`src/rtl/segment_check_pkg.sv`:
```
// Shared types and sizing helpers for the segment collision checker.
// Walk FSM state encoding and Bresenham error-register width.
package segment_check_pkg;

    typedef enum logic [1:0] {
        IDLE  = 2'd0,
        ISSUE = 2'd1,
        WAIT  = 2'd2,
        DONE  = 2'd3
    } state_t;

    // Two extra bits keep 2*err inside the signed range for any endpoints.
    function automatic int err_width(input int w, input int h);
        return ((w > h) ? w : h) + 2;
    endfunction

endpackage

```
`src/rtl/bresenham_stepper.sv`:
```
// Integer Bresenham cell walker: latches endpoints on init, advances on step.
// Reports at_end when the current cell equals the latched end cell.
module bresenham_stepper
    import segment_check_pkg::*;
#(
    parameter int GRID_WIDTH_LOG2  = 4,
    parameter int GRID_HEIGHT_LOG2 = 4
) (
    input  logic                        clk,
    input  logic                        rst,
    input  logic                        init,
    input  logic                        step,
    input  logic [GRID_WIDTH_LOG2-1:0]  start_x,
    input  logic [GRID_HEIGHT_LOG2-1:0] start_y,
    input  logic [GRID_WIDTH_LOG2-1:0]  end_x,
    input  logic [GRID_HEIGHT_LOG2-1:0] end_y,
    output logic [GRID_WIDTH_LOG2-1:0]  x,
    output logic [GRID_HEIGHT_LOG2-1:0] y,
    output logic                        at_end
);

    localparam int W  = GRID_WIDTH_LOG2;
    localparam int H  = GRID_HEIGHT_LOG2;
    localparam int EW = err_width(W, H);

    logic [W-1:0]          end_xr;
    logic [H-1:0]          end_yr;
    logic                  dir_x;
    logic                  dir_y;
    logic signed [EW-1:0]  dx;
    logic signed [EW-1:0]  dy;
    logic signed [EW-1:0]  err;
    logic signed [EW-1:0]  e2;

    logic [W-1:0]          adx;
    logic [H-1:0]          ady;
    logic signed [EW-1:0]  init_dx;
    logic signed [EW-1:0]  init_dy;
    logic signed [EW-1:0]  init_err;

    logic [W-1:0]          x_n;
    logic [H-1:0]          y_n;
    logic signed [EW-1:0]  err_n;

    always_comb begin
        adx      = (end_x >= start_x) ? end_x - start_x : start_x - end_x;
        ady      = (end_y >= start_y) ? end_y - start_y : start_y - end_y;
        init_dx  = {{(EW-W){1'b0}}, adx};
        init_dy  = -{{(EW-H){1'b0}}, ady};
        init_err = init_dx + init_dy;
    end

    // Both axis decisions use e2 from before this step, so diagonals happen.
    always_comb begin
        x_n   = x;
        y_n   = y;
        err_n = err;
        if (e2 >= dy) begin
            err_n = err_n + dy;
            x_n   = dir_x ? x + 1'b1 : x - 1'b1;
        end
        if (e2 <= dx) begin
            err_n = err_n + dx;
            y_n   = dir_y ? y + 1'b1 : y - 1'b1;
        end
    end

    always_ff @(posedge clk) begin
        if (rst) begin
            x      <= '0;
            y      <= '0;
            end_xr <= '0;
            end_yr <= '0;
            dir_x  <= 1'b0;
            dir_y  <= 1'b0;
            dx     <= '0;
            dy     <= '0;
            err    <= '0;
            e2     <= '0;
        end else if (init) begin
            x      <= start_x;
            y      <= start_y;
            end_xr <= end_x;
            end_yr <= end_y;
            dir_x  <= (end_x >= start_x);
            dir_y  <= (end_y >= start_y);
            dx     <= init_dx;
            dy     <= init_dy;
            err    <= init_err;
            e2     <= init_err <<< 1;
        end else if (step) begin
            x      <= x_n;
            y      <= y_n;
            err    <= err_n;
            e2     <= err_n <<< 1;
        end
    end

    assign at_end = (x == end_xr) && (y == end_yr);

endmodule

```
`config.mk`:
```
export PLATFORM = ihp-sg13g2
export DESIGN_NAME = bresenham_stepper
export DESIGN_NICKNAME = d
export VERILOG_FILES = /design/src/rtl/segment_check_pkg.sv /design/src/rtl/bresenham_stepper.sv
export SDC_FILE = /design/constraint.sdc
export NUM_CORES = 1
export LEC_CHECK = 0
export BUFFER_PORTS_ARGS = -buffer_cell sg13g2_buf_1
export CORE_AREA = 20 20 125 128
export DETAILED_ROUTE_END_ITERATION = 10
export DIE_AREA = 0 0 145 148
export GPL_TIMING_DRIVEN = 0
export PLACE_DENSITY = 0.72
export SYNTH_ARGS = -nofsm -noshare
export SYNTH_HDL_FRONTEND = slang
export SYNTH_SLANG_ARGS = --single-unit
```
`constraint.sdc`:
```
create_clock -name clk -period 4.9 [get_ports clk]
set_input_delay 0.245 -clock clk [delete_from_list [all_inputs] [get_ports clk]]
set_output_delay 0.245 -clock clk [all_outputs]
set_load 0.005 [all_outputs]
```
# --- Word-level counts from Yosys, hierarchy flattened ---
# Cells that the tools add are included.
totals:
  out_inout_bits: 9
  wordCells: 50
  inputBits: 20
  reg_bits: 39
classes:
  n_lt_le_gt_ge: 4
  reduce_logical: 6
  eq_ne: 2
  mux: 16
  addsub: 12
ops:
  columns: ["operator", "n"]
  rows:
  - ["$mux 4", 10]
  - ["$mux 6", 6]
  - ["$sub 4x4->4", 4]
  - ["$add 4x1->4 const B", 2]
  - ["$eq 4x4->1", 2]
  - ["$ge 4x4->1", 2]
  - ["$sub 4x1->4 const B", 2]
  - ["$add 5x6->6", 1]
  - ["$add 6x5->6", 1]
  - ["$add 6x6->6", 1]
  - ["$ge 6x6->1", 1]
  - ["$le 6x5->1", 1]
  - ["$neg 4->6", 1]
  - ["$reduce_bool 2->1", 3]
  - ["$reduce_and 2->1", 2]
  - ["$logic_and 1x1->1", 1]

# --- Longest topological paths before layout ---
# Gate-level depths: netlist (run 1).
logic_depth:
  word_depth: 6
  depth_mapped: 12
  mapped_depth_nobuf: 10

# --- Worst setup path before layout (run 1) ---
# Ideal clock, no wire load.
synth_path:
  path_kind: "input-to-reg"
  start: "input port start_y[0]"
  end: "register err[3]"
  t_arrival_ps: 1613
  setup_time_ps: 120
  required_ps: 4780
  stages: 11
  setup_slack_ps: 3168
  n_path_buf: 1
  path_cell_list: "buf_4 nor2b_2 a21oi_1 a21oi_2 mux2_1 and4_1 a221oi_1 nand2_1 and3_1 nor3_2 and4_1"
synth_via:
  elab_chain_len: 5
  word_cells_on_any_way: 7
  cone_classes: "add/sub (4); order compare (1); mux (2)"
synth_lines:
  columns: ["item", "line", "rtl"]
  rows:
  - ["from (decl)", "bresenham_stepper.sv:14", "input logic [GRID_HEIGHT_LOG2-1:0] start_y,"]
  - ["$sub 4x4->4 or $ge 4x4->1 (tied branches)", "bresenham_stepper.sv:47", "ady = (end_y >= start_y) ? end_y - start_y : start_y - end_y;"]
  - ["$mux 4 *", "bresenham_stepper.sv:47", null]
  - ["$neg 4->6 *", "bresenham_stepper.sv:49", "init_dy = -{{(EW-H){1'b0}}, ady};"]
  - ["$add 5x6->6 *", "bresenham_stepper.sv:50", "init_err = init_dx + init_dy;"]
  - ["$mux 6 *", "bresenham_stepper.sv:80", "end else if (init) begin"]
  - ["to (signal assigned)", "bresenham_stepper.sv:89", "err <= init_err;"]
  - ["to (signal assigned)", "bresenham_stepper.sv:94", "err <= err_n;"]
  - ["to (decl)", "bresenham_stepper.sv:32", "logic signed [EW-1:0] err;"]
# Every way passes the cells marked *; elsewhere a longest branch is shown, timed or not.
# A chain may end at the register's enable or synchronous reset.

# --- Final worst setup path (run 1) ---
layout_path:
  start: "register err[3]"
  end: "register err[3]"
layout_via:
  elab_chain_len: 6
layout_lines:
  columns: ["item", "line", "rtl"]
  rows:
  - ["$add 6x6->6", "bresenham_stepper.sv:59", "err_n = err_n + dy;"]
  - ["$mux 6 *", "bresenham_stepper.sv:58", "if (e2 >= dy) begin"]
  - ["$add 6x5->6", "bresenham_stepper.sv:63", "err_n = err_n + dx;"]
  - ["$mux 6 *", "bresenham_stepper.sv:62", "if (e2 <= dx) begin"]
  - ["$mux 6 *", "bresenham_stepper.sv:91", "end else if (step) begin"]
  - ["$mux 6 *", "bresenham_stepper.sv:80", null]
# Every way passes the cells marked *; elsewhere a longest branch is shown, timed or not. The select of a mux whose other input is x is not followed.

==> flow_summary.ini, run 1 <==
[outcome]
outcome = completed

[pwr]
ir_drop_uv = 1540
power.density_nw_per_um2 = 128
power_uw = 827
p_leak_nw = 288

[detailed_routing]
antenna_left = 0
route.detailed.drc = 0
vias_per_cell = 6.32
vias = 3406
wl_um = 12500
wl_per_cell_um = 23.3
dr.pass1.iters = 4
drtIter0Drc = 177

[cts]
cts.repair.resized = 0
clock_latency_ps = 220
h-tree-depth = 3
cts.clk_slew.worst_paths_ps = 40
cts_hold_buf = 0
cts_post_setup_buffers_inserted = 0
tritoncts = done
clkSinkCount = 32
clock_path_buffers = 2
cts_root_buf = buf_4
cts_buffers = 9

[critical_path]
end_kind = flip-flop
crit_slowest_cell = dfrbpq_1
cp.buffers_inverters = 2
cp_max_fo = 8
max_stage_delay_ps = 220
critPathTopFamily = compound AO/OA/AOI/OAI gates
start_kind = flip-flop
path_cells = buf_16, buf_1, nand2_2, a221oi_1, o21ai_1, a21o_1, mux2_2, or2_2, a22oi_1, or3_1, a21o_1, and4_1
critPathMostFrequentCell = a21o_1
criticalPathCategory = reg -> reg
critPathRequiredTime_ps = 5010
arrival_ps = 2230

[floorplan]
core_area_um2 = 10700
die_area_um2 = 21500
dieWidth_um = 145
start_util_pct = 54.5
boundaryPins = 29
rows = 27
die_h_um = 148
num_tap_cells = 0

[synthesis]
synth_area_leaders = dfrbpq_1, a21oi_1, nor2_1
ys_seq_elements = 32
netlist_area_um2 = 5820
synth_commonest_cells = nor2_1, nand2_1, a21oi_1
synth_cell_types = 38
yosysTopAreaCell = dfrbpq_1
synth_top_area_share_pct = 26.9
synth_ff_type = dfrbpq_1
synth_most_common_cell = nor2_1
avgSynthCellArea_um2 = 12.6
netlist_instances = 462
ys_seq_area_share_pct = 26.9
ys_warn_count = 1

[sta]
clock_skew_ps = 5.78
fin_crit_sh_pct = 43.3
rsz0062_at_grt = no
fmax_mhz = 471
drv_fanout = 0
fin_setup_tns_ps = 0
setup-violations-final = 0
slew_headroom_pct = 83.9
hold_ws_ps = 213
tightest_slew_ps = 404
finalHoldViolations = 0
fin_crit_ps = 2120
postLayoutSetupSlackWorst_ps = 2780
drv_slew = 0

[cells_and_area]
fill_cells = 624
fin_util_pct = 60.4
stdcell_count = 539
area_delta_synth_final_pct = 10.7
layout-drive-gt1-share_pct = 7.42
fin_area_um2 = 6450
nets = 561
diodes = 0

[job]
maxCapViolCount = 0

[placement]
place_ws_ps = 2700
gp_congestion = 0.501
placed_area_um2 = 6320
hpwl_um = 10200
dp.cells = 530
port_buffers = 20

[global_route]
grt_overflow = 0
grt_pass1_vias = 3183
grt_max_degree = 9
track_usage_pct = 7.95
grt_first_pass_wirelength_um = 19500
use_metal4_pct = 0
use_metal3_pct = 12.2
antenna_found_initial = 0
use_metal2_pct = 20.7
grt_busiest_layer = Metal2

[worst_hold_path]
hold_path.class = in -> reg
-- kinds of logic after synthesis --
kind of cell / synth area share, %
buffers and inverters: 8.63
DFF: 26.9
muxes: 1.59
AOI/OAI and AO/OA: 18.8
xor gates and xnor gates: 10.5
other: 0.125
and+or+nand+nor: 33.4
-- final cells by class --
class	instances	area, um2	share of cell area (%)
plain buffers	33	399	6.19
multi-input cells	377	3740	58.1
tie cells	32	232	3.60
repair buffers	37	269	4.17
inverters	19	103	1.60
flip-flops and latches	32	1570	24.3
clock buffers	9	131	2.03
-- metal layers --
layer	share of wire (%)	wire length (um)
Metal4	4.4	548
Metal5	0	0
Metal3	44	5550
Metal2	51	6440
-- registers in the layout, summed over array words and instances, names as in the netlist --
register,flops
dx,4
x,4
dir_x,1
y,4
end_yr,4
end_xr,4
dy,5
dir_y,1
err,5
-- report_power, final --
part           total (mW)  switching [mW]  internal [mW]
sequential          0.401          0.0139          0.387
clock               0.126          0.0590         0.0670
combinational       0.300           0.170          0.130
total               0.827           0.243          0.583
-- worst reg2reg max path, delay by kind of cell (launching register included) --
family | cells | stage delay (ps)
flip-flops | 1 | 220
AND/OR/NAND/NOR | 4 | 570
AO/OA/AOI/OAI | 5 | 760
multiplexers | 1 | 190
buffers and inverters | 2 | 250
-- cells in the final DEF (no fill, tap or decap), drive strengths merged, types with 11 or more instances in the layout --
cell,n
a21o,11
nor3,16
xor2,15
nand3,17
nand2,51
nor2,57
a21oi,49
inv,19
nand2b,17
tiehi,32
dfrbpq,32
xnor2,27
buf,79
nor2b,15
o21ai,32
-- path summary, 6_finish.rpt --
check / start / endpoint / slack (ps) / depth (start not counted)
min: end_y[0] / end_yr[0]$_SDFFE_PP0P_ / 210 / 3
max: err[3]$_SDFFE_PP0P_ / err[3]$_SDFFE_PP0P_ / 2780 / 12
min reg2reg: end_xr[1]$_SDFFE_PP0P_ / end_xr[1]$_SDFFE_PP0P_ / 320 / 2
max reg2reg: err[3]$_SDFFE_PP0P_ / err[3]$_SDFFE_PP0P_ / 2780 / 12
No activity file was read; power rests on OpenSTA's default activity.
==> inputs of run 2 (changes only) <==
--- a/config.mk
+++ b/config.mk
@@ -5,12 +5,13 @@
 export SDC_FILE = /design/constraint.sdc
 export NUM_CORES = 1
 export LEC_CHECK = 0
+export ABC_AREA = 1
 export BUFFER_PORTS_ARGS = -buffer_cell sg13g2_buf_1
-export CORE_AREA = 20 20 125 128
+export CORE_AREA = 20 20 115 118
 export DETAILED_ROUTE_END_ITERATION = 10
-export DIE_AREA = 0 0 145 148
+export DIE_AREA = 0 0 135 138
 export GPL_TIMING_DRIVEN = 0
-export PLACE_DENSITY = 0.72
+export PLACE_DENSITY = 0.76
 export SYNTH_ARGS = -nofsm -noshare
 export SYNTH_HDL_FRONTEND = slang
 export SYNTH_SLANG_ARGS = --single-unit
==> constraint.sdc (replaced) <==
create_clock -name clk -period 1.7 [get_ports clk]
set_input_delay 0.085 -clock clk [delete_from_list [all_inputs] [get_ports clk]]
set_output_delay 0.085 -clock clk [all_outputs]
set_load 0.005 [all_outputs]
==> run 2 against run 1 <==
Flip-flop and latch count stayed put. Die area is 13% lower. Via count is 20% lower. Setup slack worse by 2700 ps. Fmax is 34% higher. Worst hold slack worse by 180 ps. Clock-buffer cell count stayed put. Register-to-register slack worse by 2700 ps. Total power grew to 2.7 times the previous value. Clock skew is 1.8 ps higher.
==> flow_summary.ini, run 2 <==
[critical_path]
rr_worst_depth = 18
cp_max_fo = 7
startpoint = err[3]$_SDFFE_PP0P_
endpoint = err[3]$_SDFFE_PP0P_
criticalPathCategory = reg -> reg
rrSetupSlack_ps = 120
regToRegStartpoint = err[3]$_SDFFE_PP0P_
end_kind = flip-flop
arrival_ps = 1680
start_kind = flip-flop
critPathRequiredTime_ps = 1800
r2r-end = err[3]$_SDFFE_PP0P_

[placement]
dp.cells = 450
hpwl_um = 7700
port_buffers = 26
gp_congestion = 0.506

[sta]
slew_headroom_pct = 87.6
hold_ws_ps = 34.6
finalHoldViolations = 0
drv_slew = 0
fin_crit_ps = 1580
drv_fanout = 0
fmax_mhz = 632
tightest_slew_ps = 311
setup-violations-final = 0
clock_skew_ps = 7.61
fin_crit_sh_pct = 93.1

[outcome]
outcome = completed

[cts]
clock_path_buffers = 2
tritoncts = done
clock_latency_ps = 220
cts_buffers = 9
clkSinkCount = 32
cts_hold_buf = 0
cts_root_buf = buf_4
h-tree-depth = 3
cts.clk_slew.worst_paths_ps = 40

[pwr]
ir_drop_uv = 6030
power.density_nw_per_um2 = 410
p_leak_nw = 231

[cells_and_area]
stdcell_count = 485
fill_cells = 524
top_regs = dy (5), err (5)
diodes = 0
fin_util_pct = 61.9
nets = 507
final_cell_mix = nand2_1, buf_1, o21ai_1, a21oi_1, inv_1
area_delta_synth_final_pct = 18.0
layout-drive-gt1-share_pct = 11.3
final_common_cell = nand2_1

[floorplan]
die_h_um = 138
dieWidth_um = 135
boundaryPins = 29
num_tap_cells = 0
rows = 25
die_area_um2 = 18600
core_area_um2 = 8940
start_util_pct = 52.5

[synthesis]
synth_most_common_cell = nand2_1
ys_warn_count = 1
synth_commonest_cells = nand2_1, a21oi_1, inv_1, o21ai_1, nor2_1
ys_seq_elements = 32
ys_seq_area_share_pct = 33.4
synth_area_leaders = dfrbpq_1, nand2_1, a21oi_1
synth_top_area_share_pct = 33.4
yosysTopAreaCell = dfrbpq_1
synth_cell_types = 30
avgSynthCellArea_um2 = 12.2
netlist_area_um2 = 4690
netlist_instances = 383
synth_ff_type = dfrbpq_1

[global_route]
grt_pass1_vias = 2554
antenna_found_initial = 0
grt_overflow = 0
track_usage_pct = 7.19
grt_max_degree = 9
grt_first_pass_wirelength_um = 15000

[detailed_routing]
vias = 2734
route.detailed.drc = 0
drtIter0Drc = 101
antenna_left = 0
wl_um = 9780
vias_per_cell = 5.64
wl_per_cell_um = 20.2
dr.pass1.iters = 4

[job]
maxCapViolCount = 0

[worst_hold_path]
hold_path.class = in -> reg
-- run 2: cell count changes in the layout (fill, tap and decap cells not counted), sizes merged, moves of 10 or more --
cell   delta
nor3     -16
nor2     -17
inv      +29
nand2    +35
o21ai    +10
a21o     -10
-- run 2: repair_timing --
action,CTS,global route
setup buffers,2,24
pin swaps,0,8
resized for setup,0,16
setup endpoints to repair,1,3
-- run 2: layout make-up --
class	count	area (um2)	area share (%)
multi-input cells	293	2750	49.8
flip-flops and latches	32	1580	28.6
repair buffers	62	450	8.13
inverters	48	288	5.21
tie cells	32	232	4.20
clock buffers	9	131	2.36
plain buffers	9	96.2	1.74
-- run 2: per-stage QoR --
step	setup slack [ps]	TNS (ps)	instance area (um2)	power, mW
floorplan	295	0	4910	1.66
global placement	96.1	0	5100	1.78
detailed placement	16.4	0	5170	1.82
CTS	29.0	0	5320	2.20
global route	-36.4	-42.8	5530	2.40
finish	118	0	5530	2.27
-- run 2: kinds of logic (layout without fill, tap and decap cells) --
logic type / Yosys count / after routing / synth area share (%)
simple gates: 166 / 166 / 29.4
buf+inv: 57 / 128 / 7.93
compound gates: 96 / 96 / 19.5
flops: 32 / 32 / 33.4
other cells: 1 / 32 / 0.155
xor+xnor: 31 / 31 / 9.60
-- run 2: routing by layer --
| layer | track usage (%) | wire (um) |
|---|---|---|
| Metal2 | 18.2 | 5190 |
| Metal3 | 11.1 | 4060 |
| Metal4 | 0.197 | 536 |
| Metal5 | 0 | 0 |
-- run 2: worst min path at each step --
stage / startpoint / to / slack [ps] / cells past startpoint
2_1_floorplan: end_x[0] / end_xr[0]$_SDFFE_PP0P_ / 190 / 2
3_3_place_gp: end_y[3] / end_yr[3]$_SDFFE_PP0P_ / 280 / 3
3_5_place_dp: rst / err[0]$_SDFFE_PP0P_ / 260 / 2
4_1_cts: rst / err[0]$_SDFFE_PP0P_ / 30 / 2
5_1_grt: rst / err[0]$_SDFFE_PP0P_ / 30 / 2
6_report: rst / err[0]$_SDFFE_PP0P_ / 30 / 2
-- run 2: report_power, final --
part	switching (mW)	total [mW]	internal [mW]
combinational	0.420	0.714	0.293
sequential	0.0561	1.17	1.11
clock	0.191	0.385	0.194
total	0.668	2.27	1.60
-- run 2: worst max-delay path: stages (launching register included) --
cell	delay [ps]
dfrbpq_2	200
buf_1	100
o21ai_1	70
a21oi_1	90
nand2_2	90
nand2_2	90
buf_1	90
nand3_1	80
nand2_2	50
nor2b_2	40
nand2_2	40
nand3_1	90
nand2_1	70
nor2_1	40
nand3b_1	100
nand2_1	60
nand2_1	50
nor2b_1	60
nor2_1	40
==> inputs of run 3 (changes only) <==
--- a/config.mk
+++ b/config.mk
@@ -12,6 +12,7 @@
 export DIE_AREA = 0 0 135 138
 export GPL_TIMING_DRIVEN = 0
 export PLACE_DENSITY = 0.76
+export SETUP_SLACK_MARGIN = 0.15
 export SYNTH_ARGS = -nofsm -noshare
 export SYNTH_HDL_FRONTEND = slang
 export SYNTH_SLANG_ARGS = --single-unit
==> run 3 against run 2 <==
Final cell count up 1.0%. Via count down 0.51%. Setup slack worse by 1.5 ps. Critical endpoint unchanged.
==> flow_summary.ini, run 3 (same netlist as run 2, synthesis figures left out) <==
[floorplan]
num_tap_cells = 0
boundaryPins = 29
dieWidth_um = 135
core_area_um2 = 8940
start_util_pct = 52.5
die_area_um2 = 18600
rows = 25
die_h_um = 138

[placement]
place_ws_ps = 16.4
placed_area_um2 = 5170
port_buffers = 26
hpwl_um = 7700
gp_congestion = 0.506

[cts]
cts_root_buf = buf_4
clock_latency_ps = 220
cts_buffers = 9
cts.clk_slew.worst_paths_ps = 40
cts_hold_buf = 0
clock_path_buffers = 2
clkSinkCount = 32
h-tree-depth = 3
tritoncts = done

[critical_path]
arrival_ps = 1690
criticalPathCategory = reg -> reg
start_kind = flip-flop
cp_max_fo = 7
end_kind = flip-flop
critPathRequiredTime_ps = 1800

[sta]
drv_slew = 0
postLayoutSetupSlackWorst_ps = 116
fin_crit_sh_pct = 93.1
rsz0062_at_grt = yes
finalHoldViolations = 0
slew_headroom_pct = 86.9
tightest_slew_ps = 329
drv_fanout = 0
fin_crit_ps = 1580
clock_skew_ps = 6.76
fmax_mhz = 632
setup-violations-final = 0
hold_ws_ps = 37.9

[detailed_routing]
dr.pass1.iters = 4
drtIter0Drc = 114
vias = 2720
wl_um = 10000
vias_per_cell = 5.55
route.detailed.drc = 0
antenna_left = 0
wl_per_cell_um = 20.4

[cells_and_area]
diodes = 0
nets = 512
fin_area_um2 = 5600
layout-drive-gt1-share_pct = 12.9
area_delta_synth_final_pct = 19.5
fill_cells = 523
top_regs = dy (5), err (5)
final_common_cell = buf_1
final_cell_mix = buf_1, nand2_1, o21ai_1

[global_route]
grt_first_pass_wirelength_um = 15400
grt_overflow = 0
grt_max_degree = 9
grt_pass1_vias = 2610
track_usage_pct = 7.37
antenna_found_initial = 0

[pwr]
p_switching_uw = 684
clkPwrFrac_pct = 16.7
pwr-share-seq_pct = 51.0
netSwitchingFraction_pct = 29.8
p_leak_nw = 227
power.density_nw_per_um2 = 409
comb_power_share_pct = 32.3
ir_drop_uv = 6040
p_int_mw = 1.61

[outcome]
outcome = completed

[worst_hold_path]
hold_path.class = in -> reg

[job]
maxCapViolCount = 0
==> run 3: changes by cell type in the layout (fill, tap and decap cells not counted) <==
cell     before  now
a21oi_2       1    2
buf_1        68   73
nor2_1       31   29
inv_4         3    4
a21oi_1      42   41
inv_2         6    5
nand2_1      73   68
nor2_2        9   11
nand2_2      13   18
==> run 3: metrics by stage <==
| step | TNS (ps) | total power [mW] | instances | utilization, % |
|---|---|---|---|---|
| after floorplan | 0 | 1.66 | 414 | - |
| after CTS | 0 | 2.25 | 475 | 61.1 |
| after global routing | -80.0 | 2.42 | 490 | 62.7 |
| after detailed placement | 0 | 1.82 | 450 | 57.9 |
| final | 0 | 2.29 | 490 | 62.7 |
| after global placement | 0 | 1.78 | 440 | 57.1 |
==> run 3: worst paths after layout <==
path / startpoint / cells after the start / end / slack (ps)
worst max-delay path: err[3]$_SDFFE_PP0P_ / 18 / err[3]$_SDFFE_PP0P_ / 120
worst min-delay path: rst / 2 / err[0]$_SDFFE_PP0P_ / 40
worst max register to register: err[3]$_SDFFE_PP0P_ / 18 / err[3]$_SDFFE_PP0P_ / 120
worst min register to register: end_yr[0]$_SDFFE_PP0P_ / 2 / end_yr[0]$_SDFFE_PP0P_ / 340
==> run 3: worst max-delay path, stage by stage (launching register included) <==
cell	delay, ps
dfrbpq_2	200
inv_4	40
nor2_2	30
nor2_2	70
nand3_1	100
nand2_2	70
nand2_2	130
nand2_2	60
nand2_2	60
xnor2_1	120
nand2_2	50
nand3_1	120
nand2_2	60
nor2_1	30
nand3b_1	110
nand2_1	60
nand2_1	50
nor2b_1	60
nor2_1	40
==> run 3: repair_timing <==
action / 4_1_cts / 5_1_grt
setup endpoints to repair: 3 / 4
gates resized for setup: 14 / 11
setup buffers: 16 / 15
pin swaps: 6 / 12
==> run 3: final cells by class <==
type                            instances  area, um2  share of cell area [%]
Sequential cell                        32       1580                    28.2
Clock buffer                            9        131                    2.33
Buffer                                  9       96.2                    1.72
Multi-Input combinational cell        293       2780                    49.7
Inverter                               48        292                    5.21
Timing Repair Buffer                   67        486                    8.68
Tie cell                               32        232                    4.15
==> run 3: power groups by stage <==
| stage | Clock (mW) | Sequential (mW) | Combinational (mW) |
|---|---|---|---|
| floorplan | 0 | 1.16 | 0.497 |
| global placement | 0 | 1.17 | 0.609 |
| detailed placement | 0 | 1.17 | 0.644 |
| CTS | 0.391 | 1.17 | 0.695 |
| global route | 0.421 | 1.18 | 0.821 |
| finish | 0.383 | 1.17 | 0.740 |
==> run 3: metal layers <==
| layer | GRT usage [%] | routed length [um] |
|---|---|---|
| Metal2 | 19.0 | 5570 |
| Metal3 | 11.2 | 4060 |
| Metal4 | 0.197 | 382 |
| Metal5 | 0 | 0 |
